### src/rtl/memacc_pkg.sv
// Shared types and helpers for the memory-access stage.
// Size encodings, FSM states, load lane select and extension.
package memacc_pkg;

  localparam logic [1:0] SZ_BYTE = 2'b00;
  localparam logic [1:0] SZ_HALF = 2'b01;
  localparam logic [1:0] SZ_WORD = 2'b10;

  typedef enum logic {
    IDLE,
    BUSY
  } state_t;

  // Shift the addressed lane down to bit 0.
  function automatic logic [31:0] laneSel(
    input logic [31:0] d,
    input logic [1:0]  sz,
    input logic [1:0]  a
  );
    logic [31:0] r;
    r = d;
    unique case (1'b1)
      (sz == SZ_BYTE): r = d >> {a, 3'b000};
      (sz == SZ_HALF): r = d >> {a[1], 4'b0000};
      default:         r = d;
    endcase
    return r;
  endfunction

  // Sign- or zero-extend a lane already at bit 0.
  function automatic logic [31:0] extend(
    input logic [31:0] r,
    input logic [1:0]  sz,
    input logic        uns
  );
    logic [31:0] v;
    v = r;
    unique case (1'b1)
      (sz == SZ_BYTE):
        v = {{24{r[7] & ~uns}}, r[7:0]};
      (sz == SZ_HALF):
        v = {{16{r[15] & ~uns}}, r[15:0]};
      default:
        v = r;
    endcase
    return v;
  endfunction

endpackage

### src/rtl/memacc_align.sv
// Store lane replication, byte enables and load extend.
// Purely combinational; shared by store and load paths.
module memacc_align
  import memacc_pkg::*;
(
  input  logic [1:0]  size,
  input  logic [1:0]  addrLo,
  input  logic [31:0] storeData,
  input  logic [31:0] loadData,
  input  logic        loadUnsigned,
  output logic [31:0] wdata,
  output logic [3:0]  be,
  output logic [31:0] loadValue
);

  logic isByte;
  logic isHalf;

  assign isByte = (size == SZ_BYTE);
  assign isHalf = (size == SZ_HALF);

  // Replicate store data into every lane; enable the addressed ones.
  always_comb begin
    wdata = storeData;
    be    = 4'b1111;
    unique case (1'b1)
      isByte: begin
        wdata = {4{storeData[7:0]}};
        be    = 4'b0001 << addrLo;
      end
      isHalf: begin
        wdata = {2{storeData[15:0]}};
        be    = addrLo[1] ? 4'b1100 : 4'b0011;
      end
      default: ;
    endcase
  end

  assign loadValue = extend(
    laneSel(loadData, size, addrLo),
    size, loadUnsigned);

endmodule

### src/rtl/mem_access_stage.sv
// Memory-access stage: req/ack data memory port, stall, MEM/WB regs.
// Optional misalignment trap: define MEMACC_MISALIGN_TRAP_EN.
module mem_access_stage
  import memacc_pkg::*;
#(
  parameter int TIMEOUT = 255,
  parameter int CNTW    = $clog2(TIMEOUT + 1)
) (
  input  logic        CLOCK,
  input  logic        RESET,
  input  logic        MEMinMemRead,
  input  logic        MEMinMemWrite,
  input  logic        MEMinMemtoReg,
  input  logic        MEMinRegWrite,
  input  logic        MEMinlwusig,
  input  logic        MEMinANDLINK,
  input  logic [1:0]  MEMinSIZE,
  input  logic [31:0] MEMinPCadd,
  input  logic [31:0] MEMinALUans,
  input  logic [31:0] MEMinforb,
  input  logic [4:0]  MEMinREGISTER,
  output logic        DMEMreq,
  output logic        DMEMwe,
  output logic [31:0] DMEMaddr,
  output logic [31:0] DMEMwdata,
  output logic [3:0]  DMEMbe,
  input  logic [31:0] DMEMrdata,
  input  logic        DMEMack,
  output logic        STALL,
  output logic        BUSERR,
  output logic        MEM_WBoutRegWrite,
  output logic [4:0]  MEM_WBoutREGISTER,
  output logic [31:0] MEM_WBoutWDATA
`ifdef MEMACC_MISALIGN_TRAP_EN
  ,
  output logic        MISALIGN
`endif
);

  state_t          state;
  state_t          stateNext;
  logic [CNTW-1:0] cnt;
  logic [CNTW-1:0] cntNext;
  logic            memRaw;
  logic            misAl;
  logic            memop;
  logic            timeout;
  logic [1:0]      a;
  logic [31:0]     alWdata;
  logic [3:0]      alBe;
  logic [31:0]     ldVal;
  logic [31:0]     wbData;

  assign a      = MEMinALUans[1:0];
  assign memRaw = MEMinMemRead | MEMinMemWrite;

`ifdef MEMACC_MISALIGN_TRAP_EN
  assign misAl = memRaw &
    (((MEMinSIZE == SZ_HALF) & a[0]) |
     (MEMinSIZE[1] & (a != 2'b00)));
`else
  assign misAl = 1'b0;
`endif

  assign memop = memRaw & ~misAl;

  memacc_align uAlign (
    .size         (MEMinSIZE),
    .addrLo       (a),
    .storeData    (MEMinforb),
    .loadData     (DMEMrdata),
    .loadUnsigned (MEMinlwusig),
    .wdata        (alWdata),
    .be           (alBe),
    .loadValue    (ldVal)
  );

  // State and wait-counter registers.
  always_ff @(posedge CLOCK or negedge RESET) begin
    if (!RESET) begin
      state <= IDLE;
      cnt   <= '0;
    end else begin
      state <= stateNext;
      cnt   <= cntNext;
    end
  end

  // Next state; abort when the counter reaches TIMEOUT this cycle.
  always_comb begin
    stateNext = state;
    cntNext   = cnt;
    timeout   = 1'b0;
    unique case (state)
      IDLE: begin
        if (memop && !DMEMack) begin
          stateNext = BUSY;
          cntNext   = '0;
        end
      end
      BUSY: begin
        cntNext = cnt + 1'b1;
        if (!memop || DMEMack) begin
          stateNext = IDLE;
          cntNext   = '0;
        end else if (cntNext == CNTW'(TIMEOUT)) begin
          timeout   = 1'b1;
          stateNext = IDLE;
          cntNext   = '0;
        end
      end
      default: begin
        stateNext = IDLE;
        cntNext   = '0;
      end
    endcase
  end

  // Memory port; everything drops while reset is held.
  always_comb begin
    DMEMreq   = RESET & memop;
    DMEMwe    = RESET & memop & MEMinMemWrite;
    DMEMbe    = (RESET & memop) ? alBe : 4'b0000;
    DMEMaddr  = RESET ? {MEMinALUans[31:2], 2'b00} : '0;
    DMEMwdata = RESET ? alWdata : '0;
    STALL     = RESET & memop & ~DMEMack & ~timeout;
  end

  // Write-back value select: link, load, or ALU result.
  always_comb begin
    if (MEMinANDLINK)
      wbData = MEMinPCadd;
    else if (MEMinMemtoReg)
      wbData = ldVal;
    else
      wbData = MEMinALUans;
  end

  // MEM/WB register; a bubble is loaded while stalled.
  always_ff @(posedge CLOCK or negedge RESET) begin
    if (!RESET) begin
      MEM_WBoutRegWrite <= 1'b0;
      MEM_WBoutREGISTER <= '0;
      MEM_WBoutWDATA    <= '0;
      BUSERR            <= 1'b0;
    end else begin
      BUSERR <= timeout;
      if (STALL) begin
        MEM_WBoutRegWrite <= 1'b0;
        MEM_WBoutREGISTER <= '0;
        MEM_WBoutWDATA    <= '0;
      end else begin
        MEM_WBoutRegWrite <=
          MEMinRegWrite & ~timeout & ~misAl;
        MEM_WBoutREGISTER <= MEMinREGISTER;
        MEM_WBoutWDATA    <= wbData;
      end
    end
  end

`ifdef MEMACC_MISALIGN_TRAP_EN
  // One-cycle registered pulse for a trapped access.
  always_ff @(posedge CLOCK or negedge RESET) begin
    if (!RESET)
      MISALIGN <= 1'b0;
    else
      MISALIGN <= misAl;
  end
`endif

endmodule
### config.mk
export PLATFORM = ihp-sg13g2
export DESIGN_NAME = mem_access_stage
export DESIGN_NICKNAME = d
export VERILOG_FILES = /design/src/rtl/memacc_pkg.sv /design/src/rtl/memacc_align.sv /design/src/rtl/mem_access_stage.sv
export SDC_FILE = /design/constraint.sdc
export NUM_CORES = 1
export LEC_CHECK = 0
export CORE_ASPECT_RATIO = 1.1
export CORE_MARGIN = 20
export CORE_UTILIZATION = 60
export CTS_BUF_LIST = sg13g2_buf_8
export DETAILED_ROUTE_END_ITERATION = 8
export DONT_BUFFER_PORTS = 1
export PLACE_DENSITY = 0.8
export SLEW_MARGIN = 10
export SYNTH_ARGS = -nofsm -noshare
export SYNTH_HDL_FRONTEND = slang
export SYNTH_HIERARCHICAL = 1
export SYNTH_SLANG_ARGS = --single-unit
### constraint.sdc
create_clock -name CLOCK -period 1.1 [get_ports CLOCK]
set_clock_uncertainty 0.1 [all_clocks]
set_input_delay 0.11 -clock CLOCK [delete_from_list [all_inputs] [get_ports CLOCK]]
set_output_delay 0.11 -clock CLOCK [all_outputs]
set_load 0.02 [all_outputs]
== Yosys cells after proc, flatten, opt, wreduce, memory -nomap -nowiden ==
Cells that the tools add are included.
Word-level totals
  bits in registers: 48
  latch bits: 0
  memory bits (writable): 0
  memory bits (read-only): 0
  input bits: 144
  output and inout bits: 110
  memories: 0
Cells by class
  add/sub/neg operators: 1
  multipliers: 0
  div/mod/pow operators: 0
  order comparisons: 0
  equal/unequal tests: 3
  shift operators: 3
  muxes and demuxes: 24
  bitwise gates (word level): 12
  reduce and logical (&&, ||, !) cells: 5
Operators by type and width (number)
  32-bit case mux with 2 select lines: 3
  32-bit two-way mux: 5
  32-bit by 5-bit right shift with 32-bit output: 2
  8-bit two-way mux: 3
  8-bit case mux with 2 select lines: 1
  8-bit by 1-bit adder with 8-bit output, second input constant: 1
  8-bit == test, second input constant: 1
  4-bit two-way mux: 2
  4-bit case mux with 2 select lines: 1
  1-bit bitwise AND: 7
  1-bit two-way mux: 7
  5-bit two-way mux: 1
  1-bit NOT: 4
  1-bit by 2-bit << shifter with 4-bit output, first input constant: 1
  2-bit by 1-bit == test with 1-bit output, second input constant: 1
  1-bit logical NOT: 2
  2-bit logical NOT: 1
  2-bit != test, second input constant: 1
  1-bit case mux with 2 select lines: 1
  1-bit logical AND: 1
  1-bit logical OR: 1
  1-bit OR: 1

== Longest topological paths before layout ==
Gate-level depths: netlist of run 1.
  word-level depth: 8
  mapped depth: 10
  depth with buffers taken out: 7

== Cells and area by module ==
The synthesis of run 1 kept the hierarchy.
By module, submodules not included
  mem_access_stage: times used 1, cells an instance 336, area each 5332.4 µm²
  memacc_align: times used 1, cells an instance 207, area each 2222.1 µm²

== Least setup slack after synthesis of run 1 ==
Ideal clock, no wire load.
  kind: input port to flip-flop
  from: input port MEMinALUans[0]
  to: register MEM_WBoutWDATA[12]
  library setup time: 119 ps
  arrival: 968 ps
  required time: 881 ps
  setup slack: -87 ps
  stages: 9
  buffers on the path: 2
  cell sequence: nor2b_2 mux2_1 nand3_1 buf_4 buf_8 nand4_1 mux2_1 o21ai_1 nor2_2
Between the ends
  word-level cells in the longest chain between the ends: 7
Ends and longest elaborated chain
  start, declared: line mem_access_stage.sv:19  | input logic [31:0] MEMinALUans,
  32-bit by 5-bit right shift with 32-bit output *: line memacc_pkg.sv:23  | (sz == SZ_BYTE): r = d >> {a, 3'b000};
  32-bit case mux with 2 select lines *: line memacc_pkg.sv:22  | unique case (1'b1)
  1-bit bitwise AND: line memacc_pkg.sv:40  | v = {{24{r[7] & ~uns}}, r[7:0]};
  32-bit case mux with 2 select lines *: line memacc_pkg.sv:38  | unique case (1'b1)
  named net ldVal[12]: line mem_access_stage.sv:51  | logic [31:0] ldVal;
  32-bit two-way mux *: line mem_access_stage.sv:133  | else if (MEMinMemtoReg)
  32-bit two-way mux *: line mem_access_stage.sv:131  | if (MEMinANDLINK)
  32-bit two-way mux *: line mem_access_stage.sv:148  | if (STALL) begin
  end signal, assigned: line mem_access_stage.sv:156  | MEM_WBoutWDATA <= wbData;
  end, declared: line mem_access_stage.sv:33  | output logic [31:0] MEM_WBoutWDATA
Mark *: on every way through the listed nets, which the timed path passes. The rest lies on a longest branch.
A chain may end at the register's enable or synchronous reset.

== Worst setup path after layout of run 1 ==
  from: input port MEMinALUans[0]
  to: register MEM_WBoutWDATA[11]
Same word-level chain as after synthesis.

==> run metrics, run 1 <==
status=finished with violations; failing checks=negative hold slack, negative setup slack; CP max stage cell=mux2_1; most frequent cells in the layout=and2_1, o21ai_1, mux2_1; initial antenna violation count=0; CP Max Fanout=6; Post-Synthesis Cells=approximately 540; Post-Place Cell Area=about 7200 µm²; R2R Setup Slk=0 ns; Routed WL=about 21 mm; # rows=30; max-fanout violation count=0; YS warnings=4; library cells used by synthesis=31; # clock sinks=48; Metal3 wire length=between 9 and 10 mm; post-synthesis compound-gate area fraction=about 14%; fraction of the mapped netlist area in simple logic gates=32.6%; largest family of logic cells by synthesized area=simple AND/OR/NAND/NOR gates; die area=23200 µm²; Layout area overhead=6.99%; Req. time, crit path=1.05 ns; DR vias=between 4000 and 5000; crit end category=flip-flop; largest cells by area after synthesis=dfrbpq_1, mux2_1, and2_1; Slew @ Worst Pin=around 0.35 ns; RSZ-0062 raised after global routing=yes; gr ovfl total=0; CTS root buffer=buf_8; # H-tree levels=3; Routed WL per cell=approximately 36 µm; CTS tree=done; Max-slew headroom=a little under nine tenths; Tot GR Track Use=11.5%; DP Wirelength=roughly 16 mm; final hold slack=-0.0485 ns; port bufs=0; Final WS setup=-0.0533 ns; PwrDens=between 500 and 600 nW/µm²; post-route ant nets=0; area fraction of the dominant cell type after synthesis=31.1%; commonest non-fill, non-tap cell in the layout=and2_1; share of layout cells above drive strength 1=12.7%; max-slew violations=0; core box area=12100 µm²; Setup CP Type=in2reg; wire length on Metal2=~11 mm; layout net count=about 730; Leak=between 300 and 400 nW; final worst-path cycle share=105%; largest net degree at the start of global routing=90; Final Hold Viols=22; die width=approximately 150 µm; FF-to-FF End=MEM_WBoutWDATA[9]; CP dominant cell by count=mux2_1; final worst path period need=around 1.2 ns; vias per cell=approximately 7; synthesized flop and latch total=48; RD Place Congestion=between 0.6 and 0.7; CP arrival=between 1 and 1.5 ns; Synth Cell Area=about 7600 µm²; worst r2r src=cnt[1]; Pre-antenna DRT Iters=5; Design Area, Final=~8000 µm²; Synth area leader=dfrbpq_1; vias in the first global route=approximately 3700; max-cap viol count=0; clock-pin slew on the worst setup and hold paths=0.03 ns; clock latency on the worst-skew pair=0.17 ns; Die Ht=between 150 and 200 µm; number of buffers inserted during clock tree synthesis=9; Tightest Hold Check Type=in2async; initial DRC count=~360; Avg Cell Area, Syn=~14 µm²; Max Root-Sink Buffers=2; xor and xnor area share after synthesis=less than 1%; first-pass GRT wire length=28.8 mm; VDD IR-drop max=6.95 mV; DR DRC count=0; Ant. Diodes=0; tap cells=0; Metal4 Wirelength=roughly 1.1 mm; worst-case reg-to-reg path depth=6; initial core utilization=between 60% and 70%; # IOs=around 250; CP Launch Type=primary input; sequential area share after synthesis=approximately 31%; mux cell area share after synthesis=12.0%; Max Freq=867 MHz; Crit path largest cell delay=around 0.18 ns; worst path cell trace=nor2b_2, mux2_1, nand3_1, buf_1, buf_2, nand4_1, mux2_1, o21ai_1, nor2_2; final setup vio count=10
==> registers in the layout, indices dropped and copies added, names as in the netlist <==
name               count
MEM_WBoutREGISTER      5
MEM_WBoutWDATA        32
BUSERR                 1
state                  1
cnt                    8
MEM_WBoutRegWrite      1
==> worst max-delay path by stage <==
| stage | startpoint | end | slack, ns | cells past startpoint |
|---|---|---|---|---|
| after detailed placement | MEMinALUans[0] | MEM_WBoutWDATA[26] | -0.22 | 9 |
| after global routing | cnt[1] | STALL | -0.11 | 4 |
| after CTS | cnt[6] | STALL | -0.04 | 4 |
| after floorplan | MEMinALUans[0] | MEM_WBoutWDATA[12] | -0.08 | 9 |
| final | MEMinALUans[0] | MEM_WBoutWDATA[11] | -0.05 | 9 |
| after global placement | MEMinALUans[0] | MEM_WBoutWDATA[22] | -0.19 | 8 |
==> routing by layer <==
metal	part of all wire (%)	track usage (%)
Metal5	0.043	0
Metal4	5.4	0.349
Metal3	44	17.9
Metal2	50	29.3
==> what timing repair did <==
| action | 4_1_cts | 5_1_grt |
|---|---|---|
| pin swaps | 6 | 33 |
| resized for setup | 14 | 20 |
| setup buffers | 3 | 27 |
| setup endpoints to repair | 38 | 54 |
| hold buffers | 14 | 1 |
| endpoints found under the hold margin | 33 | 1 |
==> power breakdown <==
group / switching, mW / total, mW / internal [mW]
registers: 0.140 / 2.68 / 2.54
logic: 0.432 / 0.877 / 0.445
clock network: 0.409 / 1.01 / 0.601
==> critical path, delay by kind of cell <==
family | cells | cell delay, ns
AND/OR/NAND/NOR | 4 | 0.35
multiplexers | 2 | 0.33
buffers and inverters | 2 | 0.20
AO/OA/AOI/OAI | 1 | 0.11
==> cell families after synthesis <==
family                 after synthesis
AO/OA/AOI/OAI                      106
XOR/XNOR                             1
buffers and inverters               68
flip-flops                          48
multiplexers                        50
other                                1
AND/OR/NAND/NOR                    269
==> final cells by class <==
| cell class | count | area, µm² |
|---|---|---|
| Clock buffer | 9 | 212 |
| Inverter | 10 | 54.4 |
| Timing Repair Buffer | 87 | 998 |
| Sequential cell | 48 | 2360 |
| Multi-Input combinational cell | 426 | 4450 |
| Fill cell | 626 | 4000 |
| Tie cell | 2 | 14.5 |
==> cell usage after synthesis <==
| library cell | n |
|---|---|
| nand2_1 | 33 |
| inv_1 | 10 |
| or2_1 | 1 |
| nor2b_2 | 1 |
| and2_1 | 77 |
| buf_16 | 3 |
| mux2_1 | 50 |
| and4_1 | 4 |
| tielo | 1 |
| a22oi_1 | 17 |
| nor4_2 | 1 |
| buf_1 | 36 |
| a21oi_1 | 17 |
| nand2_2 | 1 |
| buf_4 | 1 |
| nand4_1 | 12 |
| a21o_1 | 1 |
| buf_8 | 9 |
| dfrbpq_1 | 48 |
| nor3_1 | 1 |
| nand3_1 | 30 |
| nand2b_1 | 45 |
| and3_1 | 1 |
| nor2_2 | 21 |
| nor2_1 | 19 |
| o21ai_1 | 61 |
| xnor2_1 | 1 |
| nand3b_1 | 4 |
| buf_2 | 9 |
| a21oi_2 | 10 |
| nor2b_1 | 18 |
==> metrics by stage <==
stage	util, %	setup TNS, ns	cells	power [mW]	setup WS (ns)
finish	66.9	-0.286	582	4.57	-0.0533
global route	66.9	-1.87	582	4.71	-0.107
CTS	64.5	-1.51	557	4.50	-0.0428
detailed placement	59.9	-5.12	531	3.43	-0.224
global placement	59.9	-4.45	531	3.40	-0.187
floorplan	-	-1.27	544	3.38	-0.0821
Note: power is estimated with default switching activity, not from simulation.
==> inputs of run 2 (changes only) <==
- BUFFER_PORTS_ARGS: default -> -buffer_cell sg13g2_buf_2
- CORE_UTILIZATION: 60 -> 44
- DONT_BUFFER_PORTS: 1 -> default
==> run 2 against run 1 <==
  * The run ends with negative setup slack unresolved
  * Final cell count rose by 51%
  * Non-clock buffer count rose by 297
  * Clock power about the same
  * Sequential share of layout area decreased by 8.1 points
  * Worst setup slack got worse by 0.061 ns
  * Cell area is 38% higher
  * Die area grew 26%
  * Register-to-register slack worse by 0.03 ns
  * Count of clock-buffer cells in the layout unchanged
  * Critical path depth grew 1
==> run metrics, run 2 (synthesized netlist as in run 1, its figures left out) <==
max-cap viol count=0; layout net count=1025; Max Freq=a little over 800 MHz; core box area=around 16000 µm²; Routed WL per cell=around 29 µm; post-route ant nets=0; R2R Setup Slk=-0.03 ns; Layout area overhead=48.1%; clock-pin slew on the worst setup and hold paths=0.03 ns; # rows=35; Req. time, crit path=~1.1 ns; status=finished with violations; RD Place Congestion=between 0.6 and 0.7; commonest non-fill, non-tap cell in the layout=buf_2; max-fanout violation count=0; RSZ-0062 raised after global routing=yes; final worst-path cycle share=110%; DR DRC count=0; port bufs=between 200 and 300; share of layout cells above drive strength 1=roughly 43%; initial antenna violation count=0; Max-slew headroom=85.8%; Regs by FF count=MEM_WBoutWDATA (32), cnt (8), MEM_WBoutREGISTER (5); overall power=about 5.2 mW; final setup vio count=28; Max Root-Sink Buffers=2; die area=approximately 30000 µm²; gr ovfl total=0; max FFs per register=32; number of buffers inserted during clock tree synthesis=9; crit end category=flip-flop; # IOs=254; Pre-antenna DRT Iters=4; largest net degree at the start of global routing=9; # clock sinks=48; Biggest register=MEM_WBoutWDATA; initial core utilization=a little under half; first-pass GRT wire length=between 30 and 40 mm; vias in the first global route=4875; Final Hold Viols=0; initial DRC count=approximately 380; Final WS setup=-0.114 ns; Ant. Diodes=0; Tot GR Track Use=a little over a tenth; Die Ht=between 150 and 200 µm; Routed WL=between 20 and 30 mm; # H-tree levels=3; CP Launch Type=primary input; non-filler instance count after layout=879; pre-CTS setup slack=-0.285 ns; die width=~160 µm; DR vias=~5000; Design Area, Final=approximately 11000 µm²; Leak=approximately 430 nW; Post-Place Cell Area=roughly 10000 µm²; VDD IR-drop max=between 10 and 15 mV; vias per cell=5.70; final worst path period need=between 1 and 1.5 ns; final hold slack=~0.063 ns; DP Wirelength=roughly 21 mm; Placed Cells=about 850; clock latency on the worst-skew pair=~0.17 ns; Slew @ Worst Pin=between 0.3 and 0.4 ns; CP arrival=1.17 ns; CTS root buffer=buf_8; max-slew violations=0; tap cells=0; PwrDens=about 460 nW/µm²; CTS tree=done; most frequent cells in the layout=buf_2, and2_1, buf_1; CP Max Fanout=7; Setup CP Type=in2reg; failing checks=negative setup slack; Tightest Hold Check Type=in2reg
run 2: changes by cell type in the layout (fill, tap and decap cells not counted), sizes merged:
cell,before,now
buf,81,387
dlygate4sd2,1,0
dlygate4sd3,14,6
run 2: routing by layer:
metal	GRT usage, %	routed length, µm
Metal2	28.5	13900
Metal3	16.2	10500
Metal4	0.124	889
Metal5	0	0
run 2: path summary, 6_finish.rpt:
kind	from	endpoint	cells after the start
worst min register to register	cnt[2]	cnt[2]	2
worst max register to register	cnt[7]	MEM_WBoutWDATA[28]	7
worst max-delay path	MEMinALUans[0]	MEM_WBoutWDATA[15]	10
max in group asynchronous	RESET	MEM_WBoutWDATA[6]	4
worst min-delay path	DMEMack	state	3
min in group asynchronous	RESET	MEM_WBoutREGISTER[4]	2
run 2: timing repair:
| item | CTS | global route |
|---|---|---|
| hold endpoints to repair | 6 | 0 |
| hold buffers | 6 | 0 |
| pin swaps | 7 | 34 |
| setup endpoints to repair | 60 | 71 |
| gates cloned | 0 | 0 |
| gates resized for setup | 36 | 47 |
| setup buffers | 9 | 10 |
run 2: stage by stage:
| step | setup TNS [ns] | utilization [%] |
|---|---|---|
| 4_1_cts | -2.31 | 65.9 |
| 3_3_place_gp | -7.78 | 62.2 |
| 5_1_grt | -3.26 | 68.0 |
| 3_5_place_dp | -9.40 | 62.2 |
| 6_report | -1.43 | 68.0 |
| 2_1_floorplan | -1.27 | - |
run 2: final cells by class:
type	count	area (µm²)
clock buffers	9	212
fillers	828	5260
inverters	10	54.4
multi-input cells	426	4530
flip-flops and latches	48	2360
tie cells	2	14.5
repair buffers	384	4020
run 2: critical path: stages:
cell     delay [ns]
buf_16         0.05
nor2b_2        0.13
mux2_1         0.19
nand3_1        0.07
buf_4          0.13
buf_1          0.08
nand3_1        0.11
mux2_1         0.14
o21ai_1        0.11
nor2_2         0.05
run 2: report_power, final:
group	internal (mW)	switching, mW
combinational	0.779	0.779
sequential	2.54	0.0389
clock	0.601	0.426
